$ cat src/rtl/powlib_grayptrsync.sv
// powlib_grayptrsync: one side's pointer stage of a gray-coded CDC FIFO
// Ports:
//   clk, rst   clock, synchronous active-high reset
//   adv, acc   advance request in, accepted-this-cycle out (adv & ~flag)
//   ptr, gptr  local binary pointer and its registered gray copy for the peer
//   rgptr      peer gray pointer (asynchronous), rptr its synchronised binary decode
//   cnt, flag  occupancy mod 2^W, full (ISWR=1) or empty (ISWR=0)
module powlib_grayptrsync #(
    parameter int W    = 4,
    parameter int S    = 2,
    parameter bit ISWR = 1'b1
) (
    input  logic         clk,
    input  logic         rst,
    input  logic         adv,
    output logic         acc,
    output logic [W-1:0] ptr,
    output logic [W-1:0] gptr,
    input  logic [W-1:0] rgptr,
    output logic [W-1:0] rptr,
    output logic [W-1:0] cnt,
    output logic         flag
);
    localparam logic [W-1:0] D = {1'b1, {(W-1){1'b0}}};

    logic [S-1:0][W-1:0] sync;
    logic [W-1:0]        ptr_next;

    function automatic logic [W-1:0] gray_dec(input logic [W-1:0] g);
        logic [W-1:0] b;
        b = g;
        for (int i = W - 2; i >= 0; i--) b[i] = b[i+1] ^ g[i];
        return b;
    endfunction

    // the remote view lags, so flags only ever err towards blocking
    assign cnt      = ISWR ? ptr - rptr : rptr - ptr;
    assign flag     = ISWR ? cnt == D : cnt == '0;
    assign acc      = adv & ~flag;
    assign ptr_next = ptr + W'(acc);

    // gptr is encoded from ptr_next so the flop output itself is glitch-free gray
    always_ff @(posedge clk) begin
        if (rst) begin
            ptr  <= '0;
            gptr <= '0;
            sync <= '0;
            rptr <= '0;
        end else begin
            ptr  <= ptr_next;
            gptr <= ptr_next ^ (ptr_next >> 1);
            sync <= {sync[S-2:0], rgptr};
            rptr <= gray_dec(sync[S-1]);
        end
    end
endmodule

$ cat config.mk
export PLATFORM = asap7
export DESIGN_NAME = powlib_grayptrsync
export DESIGN_NICKNAME = d
export VERILOG_FILES = /design/src/rtl/powlib_grayptrsync.sv
export SDC_FILE = /design/constraint.sdc
export NUM_CORES = 1
export LEC_CHECK = 0
export ABC_AREA = 1
export BUFFER_PORTS_ARGS = -buffer_cell BUFx2_ASAP7_75t_R
export CAP_MARGIN = 20
export CORE_MARGIN = 0.75
export CORE_UTILIZATION = 45
export CORNER = TC
export DETAILED_ROUTE_END_ITERATION = 10
export PLACE_DENSITY = 0.77
export SYNTH_ARGS = -nofsm -noshare
export SYNTH_HDL_FRONTEND = slang
export SYNTH_SLANG_ARGS = --single-unit
$ cat constraint.sdc
# times in ps, capacitances in fF
create_clock -name clk -period 372 [get_ports clk]
set_input_delay 74.4 -clock clk [delete_from_list [all_inputs] [get_ports clk]]
set_output_delay 74.4 -clock clk [all_outputs]
set_load 3 [all_outputs]
==> Word level (Yosys, flattened, before mapping) <==
Cells that the tools add are included.
{ "classes": {"n_eq_ne": 1, "n_addsub": 2, "bitwise_logic": 6} }
{ "ops": {"columns": ["cell", "count"], "rows": [
  ["$add A4 B1 Y4", 1],
  ["$eq A4 B4 Y1 const B", 1],
  ["$sub A4 B4 Y4", 1],
  ["$xor A4 B3 Y4", 1],
  ["$xor A1 B1 Y1", 3],
  ["$and A1 B1 Y1", 1],
  ["$not A1 Y1", 1]
]} }
{ "word_totals": {"ff_bits": 20, "word_cells": 14} }

==> Depth between registers and ports, before layout <==
Gate-level depths: netlist of run 1.
{ "depth": {"depth_word": 6, "ltp_mapped": 12} }

==> Least setup slack after synthesis of run 1 <==
No wires, ideal clock.
{ "synth_path": {"path_kind": "register to register", "from": "register rptr[0]", "to": "register ptr[2]", "arrival_ps": 299.4, "period_less_slack_ps": 319.6, "stages_incl_launch_ff": 12, "path_buffers": 0, "path_slack_ps": 52.4, "cell_sequence": "DFFHQNx1 -> INVx2 -> NAND2x1 -> FAx1 -> INVx1 -> AO21x1 -> AOI21x1 -> OAI21x1 -> NAND3x1 -> INVx2 -> NAND2x1 -> AND3x2"} }
{ "synth_between": {"elab_chain_cells": 5} }
{ "synth_rtl": {"columns": ["item", "line_no", "rtl"], "rows": [
  ["start: declaration", "20", "output logic [W-1:0] rptr,"],
  ["start signal: assignment", "53", "rptr <= gray_dec(sync[S-1]);"],
  ["$sub A4 B4 Y4", "37", "assign cnt = ISWR ? ptr - rptr : rptr - ptr;"],
  ["$eq A4 B4 Y1", "38", "assign flag = ISWR ? cnt == D : cnt == '0;"],
  ["$not A1 Y1", "39", "assign acc = adv & ~flag;"],
  ["$and A1 B1 Y1", "39", null],
  ["$add A4 B1 Y4", "40", "assign ptr_next = ptr + W'(acc);"],
  ["end signal: assignment", "50", "ptr <= ptr_next;"],
  ["end: declaration", "17", "output logic [W-1:0] ptr,"]
]} }
Every way passes these cells.
A chain may end at the register's enable or synchronous reset.

==> Worst setup path in the final report of run 1 <==
{ "layout_path": {"from": "register rptr[0]", "to": "output flag"} }
{ "layout_between": {"elab_chain_cells": 2} }
{ "layout_rtl": {"columns": ["item", "line_no", "rtl"], "rows": [
  ["$sub A4 B4 Y4", "37", null],
  ["$eq A4 B4 Y1", "38", null],
  ["end: declaration", "22", "output logic flag"]
]} }
Every way passes these cells.

==> reports/qor.yml, run 1 <==
outcome:
  outcome: "finished clean"
cells_and_area:
  most-common-layout-cells: "BUFx2 (26), DFFHQNx1 (19), INVx1 (15), NOR2x1 (14), NAND2x1 (10)"
  diodes: 0
  synthToLayoutAreaGrowth_pct: 24.49
  final_cell_area_sq_um: 17.71
  drive_gt1_share_pct: 45.00
  final_nets: 149
  mostFrequentLayoutCell: "BUFx2"
global_routing:
  grt_pass1_wl_um: 352
  grt_max_degree: 12
  gr-total-overflow: 0
  grt_pass1_vias: 872
  grt_usage_pct: 5.520
timing:
  relSlewSlack_pct: 72.69
  slew_viol_final: 0
  setup_viol: 0
  finClkSkew_ps: 4.036
  period_minus_slack_ps: 360.7
  fmax_mhz: 2773
  finalCritPeriodShare_pct: 96.96
  rsz0062_at_grt: "yes"
  hold_violations: 0
  tightest_slew_ps: 87.39
  whs_ps: 41.20
route:
  wl_m4_um: 13
  dr_wl_m3_um: 106
  drt_iter0_markers: 11
  vias: 871
  postRouteWirelength_um: 202
  viasPerCell: 4.839
  firstDrtPassIters: 3
  post_drt_wl_per_cell_um: 1.122
  ant_nets: 0
  wl_m2_um: 75
  drc_errors: 0
logic_synthesis:
  ys_seq_area_share_pct: 38.93
  synth.distinct_cells: 22
  yosys_register_bits: 19
  synth_nets: 117
  synth_area_sq_um: 14.23
  netlist_instances: 109
  yosysWarningCount: 1
  syn-mean-instance-area_sq_um: 0.1306
placement:
  port_buffers: 24
  hpwl_um: 164.3
  placement.cell_area_sq_um: 16.69
  gp_congestion: 0.4605
die:
  die-area_sq_um: 50.74
  start_util_pct: 46.92
  die_h_um: 7.123
  core-area_sq_um: 30.33
  fp.dieW_um: 7.123
  io-pin-count: 25
  rows: 20
pwr:
  p_int_mw: 0.1056
  vdd_drop_max_mv: 4.380
  clkPwrFrac_pct: 25.1
  combPwrFrac_pct: 31.3
  switching_share_pct: 31.69
  power_switching_mw: 0.04901
  leakagePower_nw: 15.83
  power_frac_seq_pct: 43.6
  pwr_density_cell_mw_per_mm2: 8729
  power_mw: 0.1546
worst_hold_path:
  min-delay-start: "rgptr[1]"
  hold_path_class: "input pin to register"
worst_setup_path:
  crit_arrival_ps: 286
  crit_path_max_incr_delay_ps: 63
  reg2reg_from: "rptr[0]$_SDFF_PP0_"
  crit_path_end_kind: "output pin"
  cpMostUsedCell: "INVx1"
  slowest_stage: "DFFHQNx1"
  startpoint: "rptr[0]$_SDFF_PP0_"
  path_max_fanout: 3
  cp-start-kind: "register"
  path_delay_family: "buffers and inverters"
  cp_num_buf_inv: 4
  required_ps: 298
  path_class: "register to output pin"
  crit_chain: "INVx2 -> NAND2x2 -> FAx1 -> INVx1 -> AO21x1 -> AOI21x1 -> OAI21x1 -> INVx1 -> BUFx3"
run:
  drv_cap: 0
clock_network:
  numCtsBuffers: 3
  cts_tree: "done"
  htree_levels: 1
  cts-root-buf: "BUFx2"
  clk_pin_slew_worst_paths_ps: 34
  cts_hold_buffers: 0
  cts.sinks: 19
  clk_path_buf_depth: 2
  clock_latency_ps: 47
[cells in the mapped netlist, drive strengths merged]
library cell / instances / area share (%)
NAND2: 13 / 8.8
DFFHQN: 19 / 39
XOR2: 4 / 4.5
AND2: 8 / 4.9
OAI21: 5 / 4.1
BUF: 5 / 4.4
AND3: 4 / 2.7
FA: 1 / 1.4
NAND3: 3 / 3.4
AO21: 2 / 1.2
AOI22: 1 / 1.0
INV: 22 / 8.5
AOI21: 5 / 4.1
XNOR2: 3 / 3.4
NOR2: 14 / 8.6
[registers in the layout, summed over array words and instances, names as in the netlist]
signal  flops
sync        8
ptr         4
rptr        4
gptr        3
[layer usage]
layer  GRT usage [%]  share of wire, %  up-vias
M1                 -                 -      380
M2             10.35                37      447
M3             11.80                52       31
M4             1.849               6.4       13
M5             2.783               3.0        0
M6                 0                 0        0
M7                 0                 0        -
[final timing paths]
| kind | to | slack, ps | cells past startpoint |
|---|---|---|---|
| setup / recovery | flag | 11 | 9 |
| hold reg to reg | sync[5]$_SDFF_PP0_ | 48 | 1 |
| hold / removal | sync[1]$_SDFF_PP0_ | 41 | 2 |
| setup reg to reg | ptr[2]$_SDFF_PP0_ | 35 | 12 |
[power by group through the flow]
| stage | registers [mW] | logic [mW] | clock network [mW] |
|---|---|---|---|
| 6_report | 0.0674 | 0.0484 | 0.0388 |
| 5_1_grt | 0.0676 | 0.0513 | 0.0409 |
| 4_1_cts | 0.0672 | 0.0467 | 0.0389 |
| 3_5_place_dp | 0.0703 | 0.0451 | 0 |
| 3_3_place_gp | 0.0702 | 0.0448 | 0 |
| 2_1_floorplan | 0.0696 | 0.0363 | 0 |
[cell families (layout without fill, tap and decap cells)]
| family | count (synthesis) | after routing | synth area share [%] |
|---|---|---|---|
| flip-flops | 19 | 19 | 38.93 |
| buffers and inverters | 27 | 58 | 12.91 |
| XOR/XNOR | 7 | 7 | 7.889 |
| AND/OR/NAND/NOR | 42 | 42 | 28.38 |
| AO/OA/AOI/OAI | 13 | 13 | 10.45 |
| adder cells (fa/ha/maj) | 1 | 1 | 1.434 |
[final cells by class]
cell class              count  area (sq um)
multi-input cells          63         6.911
inverters                  22         1.210
clock buffers               4        0.4228
repair buffers             32         2.464
fillers                   174         12.61
flip-flops and latches     19         5.540
well taps                  40         1.166
[stage by stage]
stage	utilization, %	worst slack (ps)	std cells	TNS (ps)
after floorplan	-	52.40	109	0
after global routing	58.41	-5.475	180	-5.475
after CTS	57.02	1.578	176	0
final	58.41	11.32	180	0
after global placement	55.05	52.70	170	0
after detailed placement	55.05	42.94	170	0
[timing repair]
action / CTS / global route
setup buffers: 2 / 4
pin swaps: 0 / 4
setup endpoints to repair: 1 / 2
cloned: 0 / 0
gates resized for setup: 0 / 2
Note: power is estimated with default switching activity, not from simulation.
==> run 2: changes to the inputs <==
Settings changed: CORE_UTILIZATION 45 to 50, PLACE_DENSITY 0.77 to 0.83.
==> run 2 against run 1 <==
  * Clock power fell by 26%
  * Via count rose by 2.1%
  * Combinational power barely moved
  * Hold slack improved by 2.5 ps
==> reports/qor.yml, run 2 (synthesis gave the netlist of run 1 again) <==
worst_setup_path:
  cp-start-kind: "register"
  reg2reg_depth: 12
  crit_chain: "INVx2 -> NAND2x2 -> FAx1 -> INVx1 -> AO21x1 -> AOI21x1 -> OAI21x1 -> INVx1 -> BUFx2"
  rrSetupSlack_ps: 37
  reg2reg_from: "rptr[0]$_SDFF_PP0_"
  startpoint: "rptr[0]$_SDFF_PP0_"
  crit_arrival_ps: 285
  crit_path_max_incr_delay_ps: 62
  reg2reg_to: "ptr[2]$_SDFF_PP0_"
  required_ps: 298
  crit_path_end_kind: "output pin"
  cpMostUsedCell: "INVx1"
  slowest_stage: "DFFHQNx1"
  path_max_fanout: 3
  path_class: "register to output pin"
timing:
  period_minus_slack_ps: 359.7
  fin_ws_ps: 12.31
  setup_viol: 0
  fmax_mhz: 2780
  finClkSkew_ps: 3.786
  finalCritPeriodShare_pct: 96.69
  relSlewSlack_pct: 72.57
  hold_violations: 0
  tightest_slew_ps: 87.78
  whs_ps: 43.71
  slew_viol_final: 0
route:
  drc_errors: 0
  drt_iter0_markers: 9
  viasPerCell: 4.994
  ant_nets: 0
  postRouteWirelength_um: 215
  dr_wl_m3_um: 114
  wl_m2_um: 77
  firstDrtPassIters: 2
  wl_m4_um: 14
  vias: 889
  post_drt_wl_per_cell_um: 1.208
cells_and_area:
  multiInputGateArea_sq_um: 6.911
  mostFrequentLayoutCell: "BUFx2"
  final_nets: 149
  regArea_sq_um: 5.540
  largest_reg_flops: 8
  most-common-layout-cells: "BUFx2 (28), DFFHQNx1 (19), INVx1 (15), NOR2x1 (14), NAND2x1 (10)"
  drive_gt1_share_pct: 45.00
  reg.largest.list: "sync x8, ptr x4, rptr x4"
  final_cell_area_sq_um: 17.51
  top_register: "sync"
  num-fill-cells: 164
  diodes: 0
  synthToLayoutAreaGrowth_pct: 23.05
die:
  fp.dieW_um: 6.834
  core-area_sq_um: 27.15
  die-area_sq_um: 46.70
  die_h_um: 6.834
  rows: 19
  start_util_pct: 52.42
  io-pin-count: 25
global_routing:
  grt_pass1_vias: 867
  grt_pass1_wl_um: 353
  grt_usage_pct: 6.249
  gr-total-overflow: 0
  grt_max_degree: 12
clock_network:
  clock_latency_ps: 45
  cts_tree: "done"
  htree_levels: 1
  cts_hold_buffers: 0
  clk_path_buf_depth: 2
  cts-root-buf: "BUFx2"
  clk_pin_slew_worst_paths_ps: 32
  numCtsBuffers: 3
  cts.sinks: 19
pwr:
  vdd_drop_max_mv: 5.423
  pwr_density_cell_mw_per_mm2: 8270
  leakagePower_nw: 15.49
worst_hold_path:
  min-delay-start: "rgptr[3]"
  hold_depth: 2
  hold_path_class: "input pin to register"
  whs_endpoint: "sync[3]$_SDFF_PP0_"
placement:
  hpwl_um: 174.5
  port_buffers: 24
  placement.cell_area_sq_um: 16.64
  place_ws_ps: 45.05
  gp_congestion: 0.4855
outcome:
  outcome: "finished clean"
run:
  drv_cap: 0
run 2: how the worst max path moves through the flow:
stage	to	slack [ps]
final	flag	12
after global routing	flag	-1
after CTS	flag	1
after detailed placement	ptr[2]$_SDFF_PP0_	45
after global placement	ptr[2]$_SDFF_PP0_	53
after floorplan	ptr[2]$_SDFF_PP0_	52
run 2: worst max-delay path: cells and delay by family, from the launching register on:
kind	cells	cell delay [ps]
buf+inv	4	74
compound gates	3	68
flops	1	62
fa+ha+maj	1	22
simple gates	1	14
run 2: layout make-up:
| cell class | count | share of cell area, % |
|---|---|---|
| sequential | 19 | 31.64 |
| multi-input combinational | 63 | 39.47 |
| tap | 38 | 6.328 |
| timing repair buffer | 32 | 13.99 |
| inverter | 22 | 6.911 |
| clock buffer | 4 | 1.665 |
run 2: report_power, final:
part | switching [mW] | internal [mW] | leakage, nW
logic | 0.0268 | 0.0216 | 11.0
clock network | 0.0178 | 0.0110 | 0.273
registers | 0.00319 | 0.0644 | 4.26
total | 0.0478 | 0.0970 | 15.5
run 2: stage by stage:
stage / power [mW] / instances / utilization [%] / TNS, ps
2_1_floorplan: 0.1059 / 109 / - / 0
3_3_place_gp: 0.1148 / 168 / 61.28 / 0
3_5_place_dp: 0.1155 / 168 / 61.28 / 0
4_1_cts: 0.1422 / 172 / 62.35 / 0
5_1_grt: 0.1496 / 178 / 64.50 / -1.196
6_report: 0.1448 / 178 / 64.50 / 0
run 2: layer usage:
metal | GRT usage, % | vias up | share of wire, %
M7 | 0 | - | 0
M6 | 0 | 0 | 0
M5 | 2.783 | 0 | 4.2
M4 | 2.017 | 13 | 6.5
M3 | 14.13 | 39 | 53
M2 | 11.30 | 457 | 36
M1 | - | 380 | -
run 2: repair_timing:
| action | CTS | global route |
|---|---|---|
| resized for setup | 0 | 1 |
| endpoints found under the setup margin | 0 | 2 |
| setup buffers | 0 | 6 |
==> run 3: changes to the inputs <==
Settings changed: REMOVE_ABC_BUFFERS from default to 1.
==> run 3 against run 2 <==
  * Cell count is 0.56% lower
  * Critical path depth stayed put
  * Die area stayed put
  * Sequential power hardly changed
  * Clock-buffer cell count stayed put
  * Hold slack worse by 1.2 ps
  * Largest power group unchanged
  * Wire length stayed put
  * First-iteration DRC count is 22% higher
  * Cell area is 0.33% higher
==> reports/qor.yml, run 3 (synthesis gave the netlist of run 1 again) <==
outcome:
  outcome: "finished clean"
worst_hold_path:
  hold_path_class: "input pin to register"
timing:
  rsz0062_at_grt: "no"
  setup_tns_ps: 0
  period_minus_slack_ps: 358.8
  relSlewSlack_pct: 72.44
  hold_violations: 0
  fmax_mhz: 2787
  fin_ws_ps: 13.18
  finalCritPeriodShare_pct: 96.46
  finClkSkew_ps: 4.037
  setup_viol: 0
  slew_viol_final: 0
  tightest_slew_ps: 88.20
clock_network:
  cts_tree: "done"
  clock_latency_ps: 46
  cts.sinks: 19
  numCtsBuffers: 3
  clk_pin_slew_worst_paths_ps: 34
  clk_path_buf_depth: 2
  cts-root-buf: "BUFx2"
  htree_levels: 1
route:
  viasPerCell: 5.079
  post_drt_wl_per_cell_um: 1.215
  wl_m4_um: 14
  ant_nets: 0
  dr_wl_m3_um: 117
  firstDrtPassIters: 2
  vias: 899
  drc_errors: 0
  postRouteWirelength_um: 215
  wl_m2_um: 75
  drt_iter0_markers: 11
  top_layer_used: "M5"
cells_and_area:
  largest_reg_flops: 8
  num-fill-cells: 158
  diodes: 0
  final_cell_area_sq_um: 17.57
  reg.largest.list: "sync x8, ptr x4, rptr x4"
  mostFrequentLayoutCell: "BUFx2"
  top_register: "sync"
  most-common-layout-cells: "BUFx2 (26), DFFHQNx1 (19), INVx1 (15), NOR2x1 (14), NAND2x1 (10)"
  drive_gt1_share_pct: 44.60
  final_nets: 148
  synthToLayoutAreaGrowth_pct: 23.46
  regArea_sq_um: 5.540
  multiInputGateArea_sq_um: 6.911
placement:
  hpwl_um: 178.4
  place_ws_ps: 43.60
  placement.cell_area_sq_um: 16.64
  gp_congestion: 0.4841
  port_buffers: 24
worst_setup_path:
  cp_num_buf_inv: 4
  crit_path_max_incr_delay_ps: 62
  path_max_fanout: 3
  crit_chain: "INVx2 -> NAND2x2 -> FAx1 -> INVx1 -> AO21x1 -> AOI21x1 -> OAI21x1 -> INVx1 -> BUFx3"
  slowest_stage: "DFFHQNx1"
  crit_path_end_kind: "output pin"
  cp-start-kind: "register"
  required_ps: 298
  crit_arrival_ps: 284
  path_delay_family: "buffers and inverters"
  path_class: "register to output pin"
  cpMostUsedCell: "INVx1"
global_routing:
  grt_pass1_vias: 885
  grt_usage_pct: 6.272
  grt_max_degree: 12
  grt_pass1_wl_um: 354
  gr-total-overflow: 0
die:
  core-area_sq_um: 27.15
  rows: 19
  io-pin-count: 25
  die-area_sq_um: 46.70
  start_util_pct: 52.42
  die_h_um: 6.834
  fp.dieW_um: 6.834
run:
  drv_cap: 0
pwr:
  leakagePower_nw: 15.67
  power_mw: 0.1539
  vdd_drop_max_mv: 3.846
  pwr_density_cell_mw_per_mm2: 8762
run 3: changes by cell type in the layout (fill, tap and decap cells not counted), sizes merged:
cell  change
BUF       -1
run 3: worst register-to-register path: stages (launching register included):
cell      delay (ps)
DFFHQNx1          62
INVx2             19
NAND2x2           14
FAx1              22
INVx1             21
AO21x1            30
AOI21x1           21
OAI21x1           17
BUFx3             22
NAND3x1           25
INVx2             21
NAND2x1           19
AND3x2            30
run 3: report_power, final:
part / leakage [nW] / internal (mW) / switching (mW) / total [mW]
combinational: 10.9 / 0.0212 / 0.0270 / 0.0483
sequential: 4.26 / 0.0644 / 0.00300 / 0.0674
clock: 0.512 / 0.0196 / 0.0187 / 0.0382
total: 15.7 / 0.105 / 0.0487 / 0.154
run 3: through the flow:
stage               instances  hold WS (ps)  util [%]
global placement          168         49.06     61.28
finish                    177         42.47     64.72
floorplan                 104         47.69         -
detailed placement        168         49.20     61.28
CTS                       174         41.92     63.48
global route              177         39.04     64.72
run 3: what timing repair did:
item | in CTS | in global routing
cloned | 0 | 0
hold buffers | 0 | 0
resized for setup | 0 | 2
setup buffers | 2 | 3
endpoints found under the setup margin | 1 | 2
run 3: area by class of cell:
| type | instances | share of cell area (%) |
|---|---|---|
| Timing Repair Buffer | 31 | 13.53 |
| Multi-Input combinational cell | 63 | 39.34 |
| Sequential cell | 19 | 31.54 |
| Clock buffer | 4 | 2.407 |
| Inverter | 22 | 6.888 |
| Tap cell | 38 | 6.307 |
run 3: final timing paths:
kind | startpoint | endpoint | slack, ps | cells after the start
worst max register to register | rptr[0]$_SDFF_PP0_ | ptr[2]$_SDFF_PP0_ | 38 | 12
worst min-delay path | rgptr[1] | sync[1]$_SDFF_PP0_ | 42 | 2
worst max-delay path | rptr[0]$_SDFF_PP0_ | flag | 13 | 9
worst min register to register | sync[2]$_SDFF_PP0_ | sync[6]$_SDFF_PP0_ | 48 | 1
run 3: metal layers:
metal  vias to the layer above  track usage (%)
M7                           -                0
M1                         378                -
M6                           0                0
M2                         471            10.67
M5                           0            2.684
M3                          36            15.01
M4                          14            1.825
